<file path="src/rtl/fp_pkg.sv">
// Shared constants, FSM state type and IEEE-754 single-precision field helpers.
// Latency: none (declarations and pure functions only).
// Backpressure: not applicable.
package fp_pkg;

  localparam int EXP_W   = 8;
  localparam int MAN_W   = 23;
  localparam int BIAS    = 127;
  localparam int INF_EXP = 255;
  localparam logic [EXP_W+MAN_W:0] QNAN = 32'h7FC0_0000;

  typedef enum logic [1:0] {
    S_IDLE,
    S_DIVIDE,
    S_NORM,
    S_DONE
  } fsm_state_e;

  typedef struct packed {
    logic             sign;
    logic [EXP_W-1:0] expo;
    logic [MAN_W-1:0] man;
  } fp32_t;

  // Split a raw 32-bit word into its IEEE fields.
  function automatic fp32_t to_fp(input logic [EXP_W+MAN_W:0] x);
    return fp32_t'(x);
  endfunction

  // Exponent zero counts as zero: denormals are flushed.
  function automatic logic is_zero(input logic [EXP_W-1:0] e);
    return (e == '0);
  endfunction

  function automatic logic is_inf(input logic [EXP_W-1:0] e, input logic [MAN_W-1:0] m);
    return (e == '1) && (m == '0);
  endfunction

  function automatic logic is_nan(input logic [EXP_W-1:0] e, input logic [MAN_W-1:0] m);
    return (e == '1) && (m != '0);
  endfunction

endpackage

</file>
<file path="src/rtl/mant_div_core.sv">
// Restoring significand divider producing one quotient bit per step, MSB first.
// Latency: 25 steps after load; done_o flags the final step.
// Backpressure: none; the caller gates stepping with start_i.
module mant_div_core
  import fp_pkg::*;
(
  input  logic             clk,
  input  logic             rst_n,
  input  logic             load_i,
  input  logic             start_i,
  input  logic [MAN_W:0]   ma_i,
  input  logic [MAN_W:0]   mb_i,
  output logic             done_o,
  output logic [MAN_W+1:0] quo_o
);

  localparam int QW = MAN_W + 2;
  localparam logic [4:0] LAST_ITER = 5'(QW - 1);

  logic [QW-1:0]  rem_q, rem_d;
  logic [QW-1:0]  quo_q, quo_d;
  logic [MAN_W:0] mb_q, mb_d;
  logic [4:0]     cnt_q, cnt_d;
  logic [QW-1:0]  diff;
  logic           ge;

  // One restoring step: trial subtract, keep it if non-negative, shift remainder.
  always_comb begin
    rem_d = rem_q;
    quo_d = quo_q;
    mb_d  = mb_q;
    cnt_d = cnt_q;
    diff  = rem_q - {1'b0, mb_q};
    ge    = (rem_q >= {1'b0, mb_q});
    if (load_i) begin
      rem_d = {1'b0, ma_i};
      mb_d  = mb_i;
      quo_d = '0;
      cnt_d = '0;
    end else if (start_i) begin
      quo_d = {quo_q[QW-2:0], ge};
      rem_d = (ge ? diff : rem_q) << 1;
      cnt_d = cnt_q + 5'd1;
    end
  end

  // Divider state registers with synchronous reset.
  always_ff @(posedge clk) begin
    if (!rst_n) begin
      rem_q <= '0;
      quo_q <= '0;
      mb_q  <= '0;
      cnt_q <= '0;
    end else begin
      rem_q <= rem_d;
      quo_q <= quo_d;
      mb_q  <= mb_d;
      cnt_q <= cnt_d;
    end
  end

  assign done_o = start_i && (cnt_q == LAST_ITER);
  assign quo_o  = quo_q;

endmodule

</file>
<file path="src/rtl/fp_divider.sv">
// Iterative IEEE-754 single divider q = a / b, truncating, denormals flushed to zero.
// Latency: out_valid 27 cycles after a normal accept, 1 cycle after a special-case accept.
// Backpressure: result and flags held in DONE until out_ready; in_ready low whenever busy.
module fp_divider
  import fp_pkg::*;
(
  input  logic        clk,
  input  logic        rst_n,
  input  logic        in_valid,
  output logic        in_ready,
  input  logic [31:0] a,
  input  logic [31:0] b,
  output logic        out_valid,
  input  logic        out_ready,
  output logic [31:0] q,
  output logic        div_by_zero,
  output logic        overflow,
  output logic        underflow
);

  fsm_state_e        state_q, state_d;
  logic [31:0]       q_q, q_d;
  logic              dbz_q, dbz_d;
  logic              ovf_q, ovf_d;
  logic              unf_q, unf_d;
  logic              sign_q, sign_d;
  logic signed [9:0] exp_q, exp_d;

  fp32_t             fa, fb;
  logic              accept;
  logic              a_zero, b_zero, a_inf, b_inf, a_nan, b_nan;
  logic              core_done;
  logic [MAN_W+1:0]  core_quo;
  logic signed [9:0] exp_n;
  logic [MAN_W-1:0]  man_n;

  assign fa     = to_fp(a);
  assign fb     = to_fp(b);
  assign a_zero = is_zero(fa.expo);
  assign b_zero = is_zero(fb.expo);
  assign a_inf  = is_inf(fa.expo, fa.man);
  assign b_inf  = is_inf(fb.expo, fb.man);
  assign a_nan  = is_nan(fa.expo, fa.man);
  assign b_nan  = is_nan(fb.expo, fb.man);

  assign in_ready  = rst_n && (state_q == S_IDLE);
  assign accept    = in_valid && in_ready;
  assign out_valid = (state_q == S_DONE);

  // The core is loaded on every accept; it only steps while in DIVIDE.
  mant_div_core u_core (
    .clk     (clk),
    .rst_n   (rst_n),
    .load_i  (accept),
    .start_i (state_q == S_DIVIDE),
    .ma_i    ({1'b1, fa.man}),
    .mb_i    ({1'b1, fb.man}),
    .done_o  (core_done),
    .quo_o   (core_quo)
  );

  // Normalise the quotient: a leading zero means the quotient lies in [0.5,1).
  always_comb begin
    if (core_quo[MAN_W+1]) begin
      exp_n = exp_q;
      man_n = core_quo[MAN_W:1];
    end else begin
      exp_n = exp_q - 10'sd1;
      man_n = core_quo[MAN_W-1:0];
    end
  end

  // Next-state and datapath decode: specials resolve at accept, normal path packs in NORM.
  always_comb begin
    state_d = state_q;
    q_d     = q_q;
    dbz_d   = dbz_q;
    ovf_d   = ovf_q;
    unf_d   = unf_q;
    sign_d  = sign_q;
    exp_d   = exp_q;
    case (state_q)
      S_IDLE: begin
        if (accept) begin
          sign_d  = fa.sign ^ fb.sign;
          dbz_d   = 1'b0;
          ovf_d   = 1'b0;
          unf_d   = 1'b0;
          state_d = S_DONE;
          if (a_nan || b_nan || (a_zero && b_zero) || (a_inf && b_inf)) begin
            q_d = QNAN;
          end else if (a_inf) begin
            q_d = {fa.sign ^ fb.sign, {EXP_W{1'b1}}, {MAN_W{1'b0}}};
          end else if (b_inf || a_zero) begin
            q_d = {fa.sign ^ fb.sign, {(EXP_W+MAN_W){1'b0}}};
          end else if (b_zero) begin
            q_d   = {fa.sign ^ fb.sign, {EXP_W{1'b1}}, {MAN_W{1'b0}}};
            dbz_d = 1'b1;
          end else begin
            exp_d   = {2'b00, fa.expo} - {2'b00, fb.expo} + 10'(BIAS);
            state_d = S_DIVIDE;
          end
        end
      end
      S_DIVIDE: begin
        if (core_done) begin
          state_d = S_NORM;
        end
      end
      S_NORM: begin
        state_d = S_DONE;
        if (exp_n >= $signed(10'(INF_EXP))) begin
          q_d   = {sign_q, {EXP_W{1'b1}}, {MAN_W{1'b0}}};
          ovf_d = 1'b1;
        end else if (exp_n <= 10'sd0) begin
          q_d   = {sign_q, {(EXP_W+MAN_W){1'b0}}};
          unf_d = 1'b1;
        end else begin
          q_d = {sign_q, exp_n[EXP_W-1:0], man_n};
        end
      end
      S_DONE: begin
        if (out_ready) begin
          state_d = S_IDLE;
          dbz_d   = 1'b0;
          ovf_d   = 1'b0;
          unf_d   = 1'b0;
        end
      end
      default: state_d = S_IDLE;
    endcase
  end

  // State and result registers; reset discards any in-flight operation.
  always_ff @(posedge clk) begin
    if (!rst_n) begin
      state_q <= S_IDLE;
      q_q     <= '0;
      dbz_q   <= 1'b0;
      ovf_q   <= 1'b0;
      unf_q   <= 1'b0;
      sign_q  <= 1'b0;
      exp_q   <= '0;
    end else begin
      state_q <= state_d;
      q_q     <= q_d;
      dbz_q   <= dbz_d;
      ovf_q   <= ovf_d;
      unf_q   <= unf_d;
      sign_q  <= sign_d;
      exp_q   <= exp_d;
    end
  end

  assign q           = q_q;
  assign div_by_zero = dbz_q;
  assign overflow    = ovf_q;
  assign underflow   = unf_q;

endmodule

</file>
<file path="config.mk">
export PLATFORM = ihp-sg13g2
export DESIGN_NAME = fp_divider
export DESIGN_NICKNAME = d
export VERILOG_FILES = /design/src/rtl/fp_pkg.sv /design/src/rtl/mant_div_core.sv /design/src/rtl/fp_divider.sv
export SDC_FILE = /design/constraint.sdc
export NUM_CORES = 1
export LEC_CHECK = 0
export BUFFER_PORTS_ARGS = -buffer_cell sg13g2_buf_2
export CAP_MARGIN = 15
export CORE_ASPECT_RATIO = 1.4
export CORE_MARGIN = 24
export CORE_UTILIZATION = 54
export CTS_CLUSTER_DIAMETER = 200
export DETAILED_ROUTE_END_ITERATION = 10
export PLACE_DENSITY = 0.79
export SYNTH_ARGS = -nofsm -noshare
export SYNTH_HDL_FRONTEND = slang
export SYNTH_SLANG_ARGS = --single-unit
export TNS_END_PERCENT = 30
</file>
<file path="constraint.sdc">
create_clock -name clk -period 1.8 [get_ports clk]
set_input_delay 0 -clock clk [delete_from_list [all_inputs] [get_ports clk]]
set_output_delay 0 -clock clk [all_outputs]
set_load 0.01 [all_outputs]
</file>
==> impl_metrics.toml, run 1 <==
[outcome]
status = "finished with violations"
failed_checks = "fanout limit, setup timing"

[route]
wl_metal3_mm = 13.3
wl_per_cell_microns = 24.4
via_per_inst = 5.87
drtIter0Drc = 603
dr.pass1.iters = 5
vias = 8457
drc = 0
routed_wl_mm = 35.1
drt-metal2-wl_mm = 19.3
ant_nets = 0
wl_metal4_mm = 2.50

[synth]
synth_most_common_cell = "dfrbpq_1"
ys_seq_area_share_pct = 42.4
ys_seq_elements = 127
syn_area_sq_um = 14700
yosys_warnings = 1
postSynthAreaPerCell_sq_um = 14.6
synth_cell_type_count = 35
ys_top_cells_by_count = "127 x dfrbpq_1, 97 x nand2_1, 96 x o21ai_1"
netlist_top_cells_area = "dfrbpq_1 42%, o21ai_1 5.9%, xnor2_1 5.2%"
yosys_most_used_dff = "dfrbpq_1"
yosysTopAreaCell = "dfrbpq_1"
yosys.area.top_type_share_pct = 42.4
syn_inst = 1008

[pwr]
intPower_mw = 8.00
pwr-share-comb_pct = 25.1
power_density_nw_per_um2 = 533
p_sw_mw = 2.61
switching_share_pct = 24.6
seq_power_share_pct = 39.9
leakage_nw = 555
clockPowerShare_pct = 35.0
ir_drop_uv = 21000

[cts]
clk_pin_slew_ps = 20
clk_path_buf_depth = 3
cts_tree = "built"
worstSkewPairLatency_ps = 380
cts_buffers = 49
htreeDepth = 5
cts.sink_count = 127
clock-root-buffer = "buf_8"

[sta]
relSlewSlack_pct = 80.7
drv_slew = 0
rsz0062_at_grt = "true"
finClkSkew_ps = 31.6
final.period_utilization_pct = 104
tns_ps = -391
fin_ws_ps = -67.4
drv_fanout = 1
finalCriticalPeriod_ps = 1870
setup_viol = 16
worst_slew_pin_slew_ps = 483
hold_violations = 0
max_freq_ghz = 0.535

[placed_design]
gp_routability_congestion = 0.547
place_inst = 1299
place_hpwl_mm = 25.1
preCtsSetupSlack_ps = -72.9
io_buffers = 104
placed_area_sq_um = 16900

[global_routing]
grt_pass1_wl_mm = 53.0
antenna_found_initial = 0
gr-total-overflow = 0
grt_use_total_pct = 9.91
grt_start_max_net_pins = 17
grt_pass1_vias = 8059

[run]
maxCapViolations = 0

[layout]
drive_gt1_share_pct = 16.7
nets = 1510
fin_area_sq_um = 19900
area_growth_pct = 35.4
final_cells = 1441
antennaDiodeCount = 0

[die]
start_util_pct = 55.8
ios = 105
die_w_microns = 187
tapCellCount = 0
fp.dieArea_sq_um = 45600
die_h_microns = 243
placementRows = 50
coreArea_sq_um = 26300

[setup_path]
crit_arrival_ps = 2120
path_class = "flip-flop to flip-flop"
cp-end-kind = "flip-flop"
max_stage_delay_ps = 260
worstPathMaxFanout = 4
crit_required_ps = 2060
cp-start-kind = "flip-flop"
path_cells = "nand2b_1 > o21ai_1 > a221oi_1 > nor4_2 > buf_2 > nor4_2 > buf_2 > nor3_2 > o21ai_1 > mux2_1 > a221oi_1 > nor2_1"
crit_slowest_cell = "a221oi_1"

[min_path]
hold_class = "input port to flip-flop"
==> worst max-delay path, delay by kind of cell (launching register included) <==
family,cells,cell delay [ps]
mux,1,210
flops,1,210
buf+inv,2,240
simple gates,5,450
compound gates,4,640
==> metrics by stage <==
step | power (mW) | util (%) | hold slack (ps)
after floorplan | 5.77 | - | 106
after global placement | 6.33 | 64.2 | 184
after detailed placement | 6.37 | 64.2 | 183
after CTS | 10.3 | 74.2 | 2.45
after global routing | 11.0 | 75.6 | 2.19
final | 10.6 | 75.6 | 14.4
==> flip-flops by register name, summed over array words and instances (netlist names) <==
name / cells
u_core.mb_q: 24
u_core.quo_o: 25
overflow: 1
u_core.rem_q: 25
div_by_zero: 1
state_q: 2
u_core.cnt_q: 5
q: 32
underflow: 1
exp_q: 10
sign_q: 1
==> timing repair <==
item | CTS | global route
pin swaps | 16 | 42
hold buffers | 56 | 0
endpoints found under the setup margin | 15 | 47
hold endpoints to repair | 54 | 0
setup buffers | 19 | 19
gates resized for setup | 15 | 49
==> final cells by class <==
| class | instances | area (sq um) |
|---|---|---|
| clock buffer | 49 | 1500 |
| tie | 127 | 922 |
| clock inverter | 1 | 5.44 |
| sequential | 127 | 6250 |
| multi-input combinational | 740 | 7540 |
| timing repair buffer | 342 | 3380 |
| inverter | 55 | 299 |
| fill | 1127 | 6420 |
==> power by group through the flow <==
stage / logic, mW / registers [mW] / clock network [mW]
5_1_grt: 2.87 / 4.25 / 3.88
3_5_place_dp: 2.12 / 4.25 / 0
3_3_place_gp: 2.09 / 4.24 / 0
4_1_cts: 2.33 / 4.22 / 3.72
6_report: 2.67 / 4.23 / 3.71
2_1_floorplan: 1.57 / 4.20 / 0
==> layer usage <==
metal / track usage, % / up-vias / share of wire [%]
Metal5: 0 / - / 0.037
Metal2: 27.5 / 3801 / 55
Metal1: - / 4277 / -
Metal4: 0.677 / 2 / 7.1
Metal3: 13.3 / 377 / 38
==> cell families (layout without fill, tap and decap cells) <==
family                 count (synthesis)  count (layout)  share of synthesized area, %
AND/OR/NAND/NOR                      411             411                          24.3
AO/OA/AOI/OAI                        232             232                          15.7
buffers and inverters                140             447                          7.24
flip-flops                           127             127                          42.4
XOR/XNOR                              69              69                          6.82
multiplexers                          28              28                          3.46
other                                  1             127                        0.0494
==> layout by cell type (no fill, tap or decap), types with 2 or more instances in the layout <==
cell           netlist  layout
xnor2_1             53      53
nor2_2               1      13
buf_2                9     130
inv_1               55      56
and2_1              12      12
dfrbpq_2             0      13
or2_1               13      13
a21oi_2              2       5
or4_1                2       2
nor3_1              17      13
tiehi                1     127
nand4_1             13      13
buf_4                9       3
or3_1                4       4
nor2b_2              0       2
nor4_2               5       8
and3_1               3       3
dfrbpq_1           127     114
buf_16               0      16
nor4_1              24      21
buf_1               63     145
a21o_1               8       7
nor3_2               1       5
nand2b_1            51      50
buf_8                4      41
a221oi_1            17      17
a21oi_1             66      63
nor2_1              91      79
a22oi_1             43      43
mux2_1              28      28
nor2b_1             34      32
xor2_1              16      16
dlygate4sd3_1        0      56
nand2_2              1       2
nand3_1             40      40
o21ai_1             96      96
nand2_1             97      96
==> path summary, 6_finish.rpt <==
check | slack (ps) | cells after the start | start | endpoint
min reg2reg | 290 | 2 | underflow | underflow
max reg2reg | -70 | 12 | u_core.mb_q[5] | u_core.rem_q[24]
max | -70 | 12 | u_core.mb_q[5] | u_core.rem_q[24]
min | 10 | 5 | a[27] | exp_q[4]
(Power assumes the default switching activity.)
==> run 2, diff against run 1 <==
--- a/config.mk
+++ b/config.mk
@@ -7,12 +7,14 @@
 export LEC_CHECK = 0
 export BUFFER_PORTS_ARGS = -buffer_cell sg13g2_buf_2
 export CAP_MARGIN = 15
-export CORE_ASPECT_RATIO = 1.4
+export CELL_PAD_IN_SITES_DETAIL_PLACEMENT = 1
+export CELL_PAD_IN_SITES_GLOBAL_PLACEMENT = 1
+export CORE_ASPECT_RATIO = 0.75
 export CORE_MARGIN = 24
-export CORE_UTILIZATION = 54
+export CORE_UTILIZATION = 42
 export CTS_CLUSTER_DIAMETER = 200
 export DETAILED_ROUTE_END_ITERATION = 10
-export PLACE_DENSITY = 0.79
+export PLACE_DENSITY_LB_ADDON = 0.1
 export SYNTH_ARGS = -nofsm -noshare
 export SYNTH_HDL_FRONTEND = slang
 export SYNTH_SLANG_ARGS = --single-unit
==> impl_metrics.toml, run 2 (synthesized netlist as in run 1, its figures left out) <==
[layout]
layout_common_cells = "171 x buf_1, 127 x tiehi, 126 x buf_2, 117 x dfrbpq_1, 97 x nand2_1"
drive_gt1_share_pct = 16.2
fillers = 2355
antennaDiodeCount = 0
area_growth_pct = 37.1
final_common_cell = "buf_1"
final_cells = 1465
largest_register_ffs = 32
nets = 1534

[global_routing]
grt_pass1_vias = 8660
grt_use_total_pct = 8.85
grt.metal2_usage_pct = 21.4
metal4_usage_pct = 0
gr-total-overflow = 0
grt_start_max_net_pins = 17
grt_busiest_layer = "Metal2"
grt_use_metal3_pct = 14.6
grt_pass1_wl_mm = 58.1
antenna_found_initial = 0

[pwr]
switching_share_pct = 25.1
p_sw_mw = 2.67
clockPowerShare_pct = 35.4
leakage_nw = 859
seq_power_share_pct = 39.7
power_density_nw_per_um2 = 527
ir_drop_uv = 7670
pwr-share-comb_pct = 24.9
intPower_mw = 7.95

[sta]
hold_violations = 0
final.period_utilization_pct = 106
max_freq_ghz = 0.523
worst_slew_pin_slew_ps = 276
setup_viol = 10
drv_fanout = 1
finalCriticalPeriod_ps = 1910
hold_ws_ps = 19.5
finClkSkew_ps = 17.1
tns_ps = -501
drv_slew = 0
fin_ws_ps = -112
relSlewSlack_pct = 89.0
rsz0062_at_grt = "true"

[outcome]
status = "finished with violations"
failed_checks = "fanout limit, setup timing"

[die]
die_w_microns = 264
ios = 105
placementRows = 42
tapCellCount = 0
coreArea_sq_um = 34200
fp.dieArea_sq_um = 55400
start_util_pct = 42.9
die_h_microns = 210

[route]
routed_wl_mm = 38.5
wl_per_cell_microns = 26.3
vias = 8216
dr.pass1.iters = 5
drc = 0
ant_nets = 0
via_per_inst = 5.61
drtIter0Drc = 365

[setup_path]
r2r_start = "u_core.mb_q[0]"
worstPathMaxFanout = 4
crit_slowest_cell = "o21ai_1"
max_stage_delay_ps = 210
path_cells = "nor2b_2 > a221oi_1 > o21ai_1 > a21oi_2 > buf_2 > buf_2 > nor3_2 > buf_2 > a21oi_1 > nor2_2 > xor2_1 > a21o_1 > a21oi_1"
crit_required_ps = 2060
path_class = "flip-flop to flip-flop"
timing.rr.end = "u_core.rem_q[17]"
cp-end-kind = "flip-flop"
crit_arrival_ps = 2170
rrSetupSlack_ps = -110
reg2reg_depth = 13
cp-start-kind = "flip-flop"
crit_top_cell = "buf_2"

[cts]
worstSkewPairLatency_ps = 380
clk_pin_slew_ps = 30
clock-root-buffer = "buf_8"
cts.sink_count = 127
htreeDepth = 5
cts_tree = "built"
cts_buffers = 49
clk_path_buf_depth = 3

[min_path]
min_to = "exp_q[4]"
holdCritStartpoint = "b[27]"
hold_class = "input port to flip-flop"
holdPathStages = 5

[placed_design]
preCtsSetupSlack_ps = -116
io_buffers = 104
place_inst = 1321
place_hpwl_mm = 27.8
gp_routability_congestion = 0.532

[run]
maxCapViolations = 0
==> run 2: cell types whose count changed in the layout (fill, tap and decap cells not counted), moves of 3 or more <==
cell	delta
buf_1	+26
nor4_1	-5
nor4_2	+5
buf_2	-4
dfrbpq_1	+3
dfrbpq_2	-3
dlygate4sd3_1	+3
nor3_1	+3
nor3_2	-3
==> run 2: cell type report <==
class                      count  area (sq um)  share of cell area, %
clock buffer                  49          1500                   7.47
clock inverter                 1          5.44                 0.0270
inverter                      55           299                   1.49
multi-input combinational    740          7580                   37.6
sequential                   127          6240                   31.0
tie                          127           922                   4.57
timing repair buffer         366          3600                   17.8
==> run 2: stage by stage <==
stage / cell area, sq um / util [%] / total power [mW]
3_3_place_gp: 17100 / 49.9 / 6.43
2_1_floorplan: 15600 / - / 5.77
3_5_place_dp: 17100 / 50.0 / 6.48
4_1_cts: 19700 / 57.5 / 10.4
6_report: 20100 / 58.9 / 10.6
5_1_grt: 20100 / 58.9 / 11.1
==> run 2: power groups by stage <==
| stage | combinational (mW) | sequential (mW) | clock [mW] |
|---|---|---|---|
| floorplan | 1.57 | 4.20 | 0 |
| CTS | 2.40 | 4.21 | 3.78 |
| detailed placement | 2.24 | 4.24 | 0 |
| finish | 2.64 | 4.22 | 3.76 |
| global route | 2.87 | 4.24 | 3.94 |
| global placement | 2.19 | 4.23 | 0 |
==> run 2: layer usage <==
layer / wire, microns / vias up
Metal4: 575 / 0
Metal5: 0 / -
Metal2: 21100 / 3782
Metal1: - / 4338
Metal3: 16800 / 96
==> run 2: worst max path at each step <==
| stage | depth (start not counted) | end | from | slack [ps] |
|---|---|---|---|---|
| floorplan | 12 | q[22] | exp_q[0] | 20 |
| global placement | 12 | u_core.rem_q[19] | u_core.rem_q[11] | -40 |
| detailed placement | 12 | q[6] | u_core.quo_o[24] | -120 |
| CTS | 12 | u_core.rem_q[19] | u_core.rem_q[10] | -20 |
| global route | 20 | u_core.rem_q[3] | u_core.mb_q[0] | -270 |
| finish | 13 | u_core.rem_q[17] | u_core.mb_q[0] | -110 |
==> run 2: critical path, delay by kind of cell, from the launching register on <==
family          cells  cell delay, ps
compound gates      6             760
xor+xnor            1             150
buf+inv             3             340
flops               1             180
simple gates        3             360
==> run 2: what timing repair did <==
action	4_1_cts	5_1_grt
resized for setup	11	53
hold buffers	59	0
setup endpoints to repair	31	46
endpoints found under the hold margin	59	0
setup buffers	8	33
pin swaps	16	47
==> run 3, diff against run 2 <==
--- a/config.mk
+++ b/config.mk
@@ -5,7 +5,7 @@
 export SDC_FILE = /design/constraint.sdc
 export NUM_CORES = 1
 export LEC_CHECK = 0
-export BUFFER_PORTS_ARGS = -buffer_cell sg13g2_buf_2
+export BUFFER_PORTS_ARGS = -buffer_cell sg13g2_buf_1
 export CAP_MARGIN = 15
 export CELL_PAD_IN_SITES_DETAIL_PLACEMENT = 1
 export CELL_PAD_IN_SITES_GLOBAL_PLACEMENT = 1
@@ -14,7 +14,7 @@
 export CORE_UTILIZATION = 42
 export CTS_CLUSTER_DIAMETER = 200
 export DETAILED_ROUTE_END_ITERATION = 10
-export PLACE_DENSITY_LB_ADDON = 0.1
+export PLACE_DENSITY = 0.78
 export SYNTH_ARGS = -nofsm -noshare
 export SYNTH_HDL_FRONTEND = slang
 export SYNTH_SLANG_ARGS = --single-unit
==> impl_metrics.toml, run 3 (synthesized netlist as in run 1, its figures left out) <==
[pwr]
total_power_mw = 10.7
ir_drop_uv = 8660
power_density_nw_per_um2 = 538
leakage_nw = 866

[setup_path]
crit_required_ps = 2050
cp-start-kind = "flip-flop"
worstPathMaxFanout = 4
path_class = "flip-flop to flip-flop"
cp-end-kind = "flip-flop"
crit_arrival_ps = 2130
rrSetupSlack_ps = -80

[cts]
worstSkewPairLatency_ps = 370
clk_path_buf_depth = 3
cts_buffers = 49
clock-root-buffer = "buf_8"
cts.sink_count = 127
htreeDepth = 5
cts_tree = "built"
clk_pin_slew_ps = 20

[sta]
setup_viol = 10
relSlewSlack_pct = 87.4
final.period_utilization_pct = 105
finClkSkew_ps = 14.5
hold_violations = 0
drv_slew = 0
hold_ws_ps = 14.6
finalCriticalPeriod_ps = 1880
max_freq_ghz = 0.531
worst_slew_pin_slew_ps = 315
rsz0062_at_grt = "true"
drv_fanout = 1
fin_ws_ps = -84.4

[route]
ant_nets = 0
wl_metal4_microns = 724
vias = 8270
wl_per_cell_microns = 26.2
routed_wl_mm = 38.1
drt-metal2-wl_mm = 21.3
via_per_inst = 5.70
drtIter0Drc = 439
dr.pass1.iters = 4
drc = 0
wl_metal3_mm = 16.0

[layout]
antennaDiodeCount = 0
fillers = 2385
fin_area_sq_um = 19800
area_growth_pct = 35.0
multiInputGateArea_sq_um = 7560
layout_common_cells = "253 x buf_1, 127 x tiehi, 113 x dfrbpq_1, 96 x nand2_1, 96 x o21ai_1"
drive_gt1_share_pct = 10.5
nets = 1520
fin_util_pct = 58.0
largest_register_ffs = 32
final_common_cell = "buf_1"
seqCellArea_sq_um = 6250

[global_routing]
grt_pass1_vias = 8687
grt_start_max_net_pins = 17
grt_use_total_pct = 8.73
gr-total-overflow = 0
antenna_found_initial = 0
grt_pass1_wl_mm = 57.5

[die]
tapCellCount = 0
die_w_microns = 264
fp.dieArea_sq_um = 55400
ios = 105
die_h_microns = 210
coreArea_sq_um = 34200
start_util_pct = 42.9
placementRows = 42

[placed_design]
gp_routability_congestion = 0.523
place_hpwl_mm = 27.7
io_buffers = 104
placed_area_sq_um = 16800
preCtsSetupSlack_ps = -82.5

[min_path]
hold_class = "input port to flip-flop"

[run]
maxCapViolations = 0

[outcome]
failed_checks = "fanout limit, setup timing"
status = "finished with violations"
run 3: final timing paths:
kind	from	to	cells past startpoint
max	u_core.rem_q[5]	u_core.rem_q[15]	14
min	b[23]	exp_q[0]	4
max reg2reg	u_core.rem_q[5]	u_core.rem_q[15]	14
min reg2reg	underflow	underflow	2
run 3: area by class of cell:
class	instances	area share, %
Clock buffer	49	7.58
Clock inverter	1	0.0274
Inverter	55	1.53
Multi-Input combinational cell	740	38.1
Sequential cell	127	31.5
Tie cell	127	4.65
Timing Repair Buffer	352	16.6
run 3: power breakdown:
group,total (mW),internal (mW),switching (mW)
Combinational,2.71,1.25,1.46
Sequential,4.23,4.11,0.127
Clock,3.72,2.63,1.09
run 3: routing by layer:
layer / vias to the layer above / global-route usage [%] / share of wire [%]
Metal1: 4293 / - / -
Metal4: 0 / 0.0852 / 1.9
Metal5: - / 0 / 0
Metal2: 3848 / 21.7 / 56
Metal3: 129 / 13.9 / 42
run 3: stage by stage:
stage | TNS (ps) | instances
floorplan | 0 | 1134
global placement | 0 | 1308
detailed placement | -631 | 1308
CTS | -49.0 | 1433
global route | -2590 | 1451
finish | -458 | 1451
run 3: worst max-delay path, cell delays in order (launching register included):
cell      delay, ps
dfrbpq_1        210
nand2b_1        100
o21ai_1          80
a221oi_1        110
buf_2           110
buf_1            70
buf_1            60
or3_1           200
a221oi_1        160
buf_2           130
nor3_2           40
o21ai_1         130
xnor2_1         140
mux2_1          200
nand3_1          40
run 3: what timing repair did:
| item | in CTS | in global routing |
|---|---|---|
| endpoints found under the setup margin | 20 | 52 |
| endpoints found under the hold margin | 53 | 0 |
| hold buffers | 54 | 0 |
| setup buffers | 21 | 23 |
| gates resized for setup | 20 | 54 |
| pin swaps | 26 | 40 |
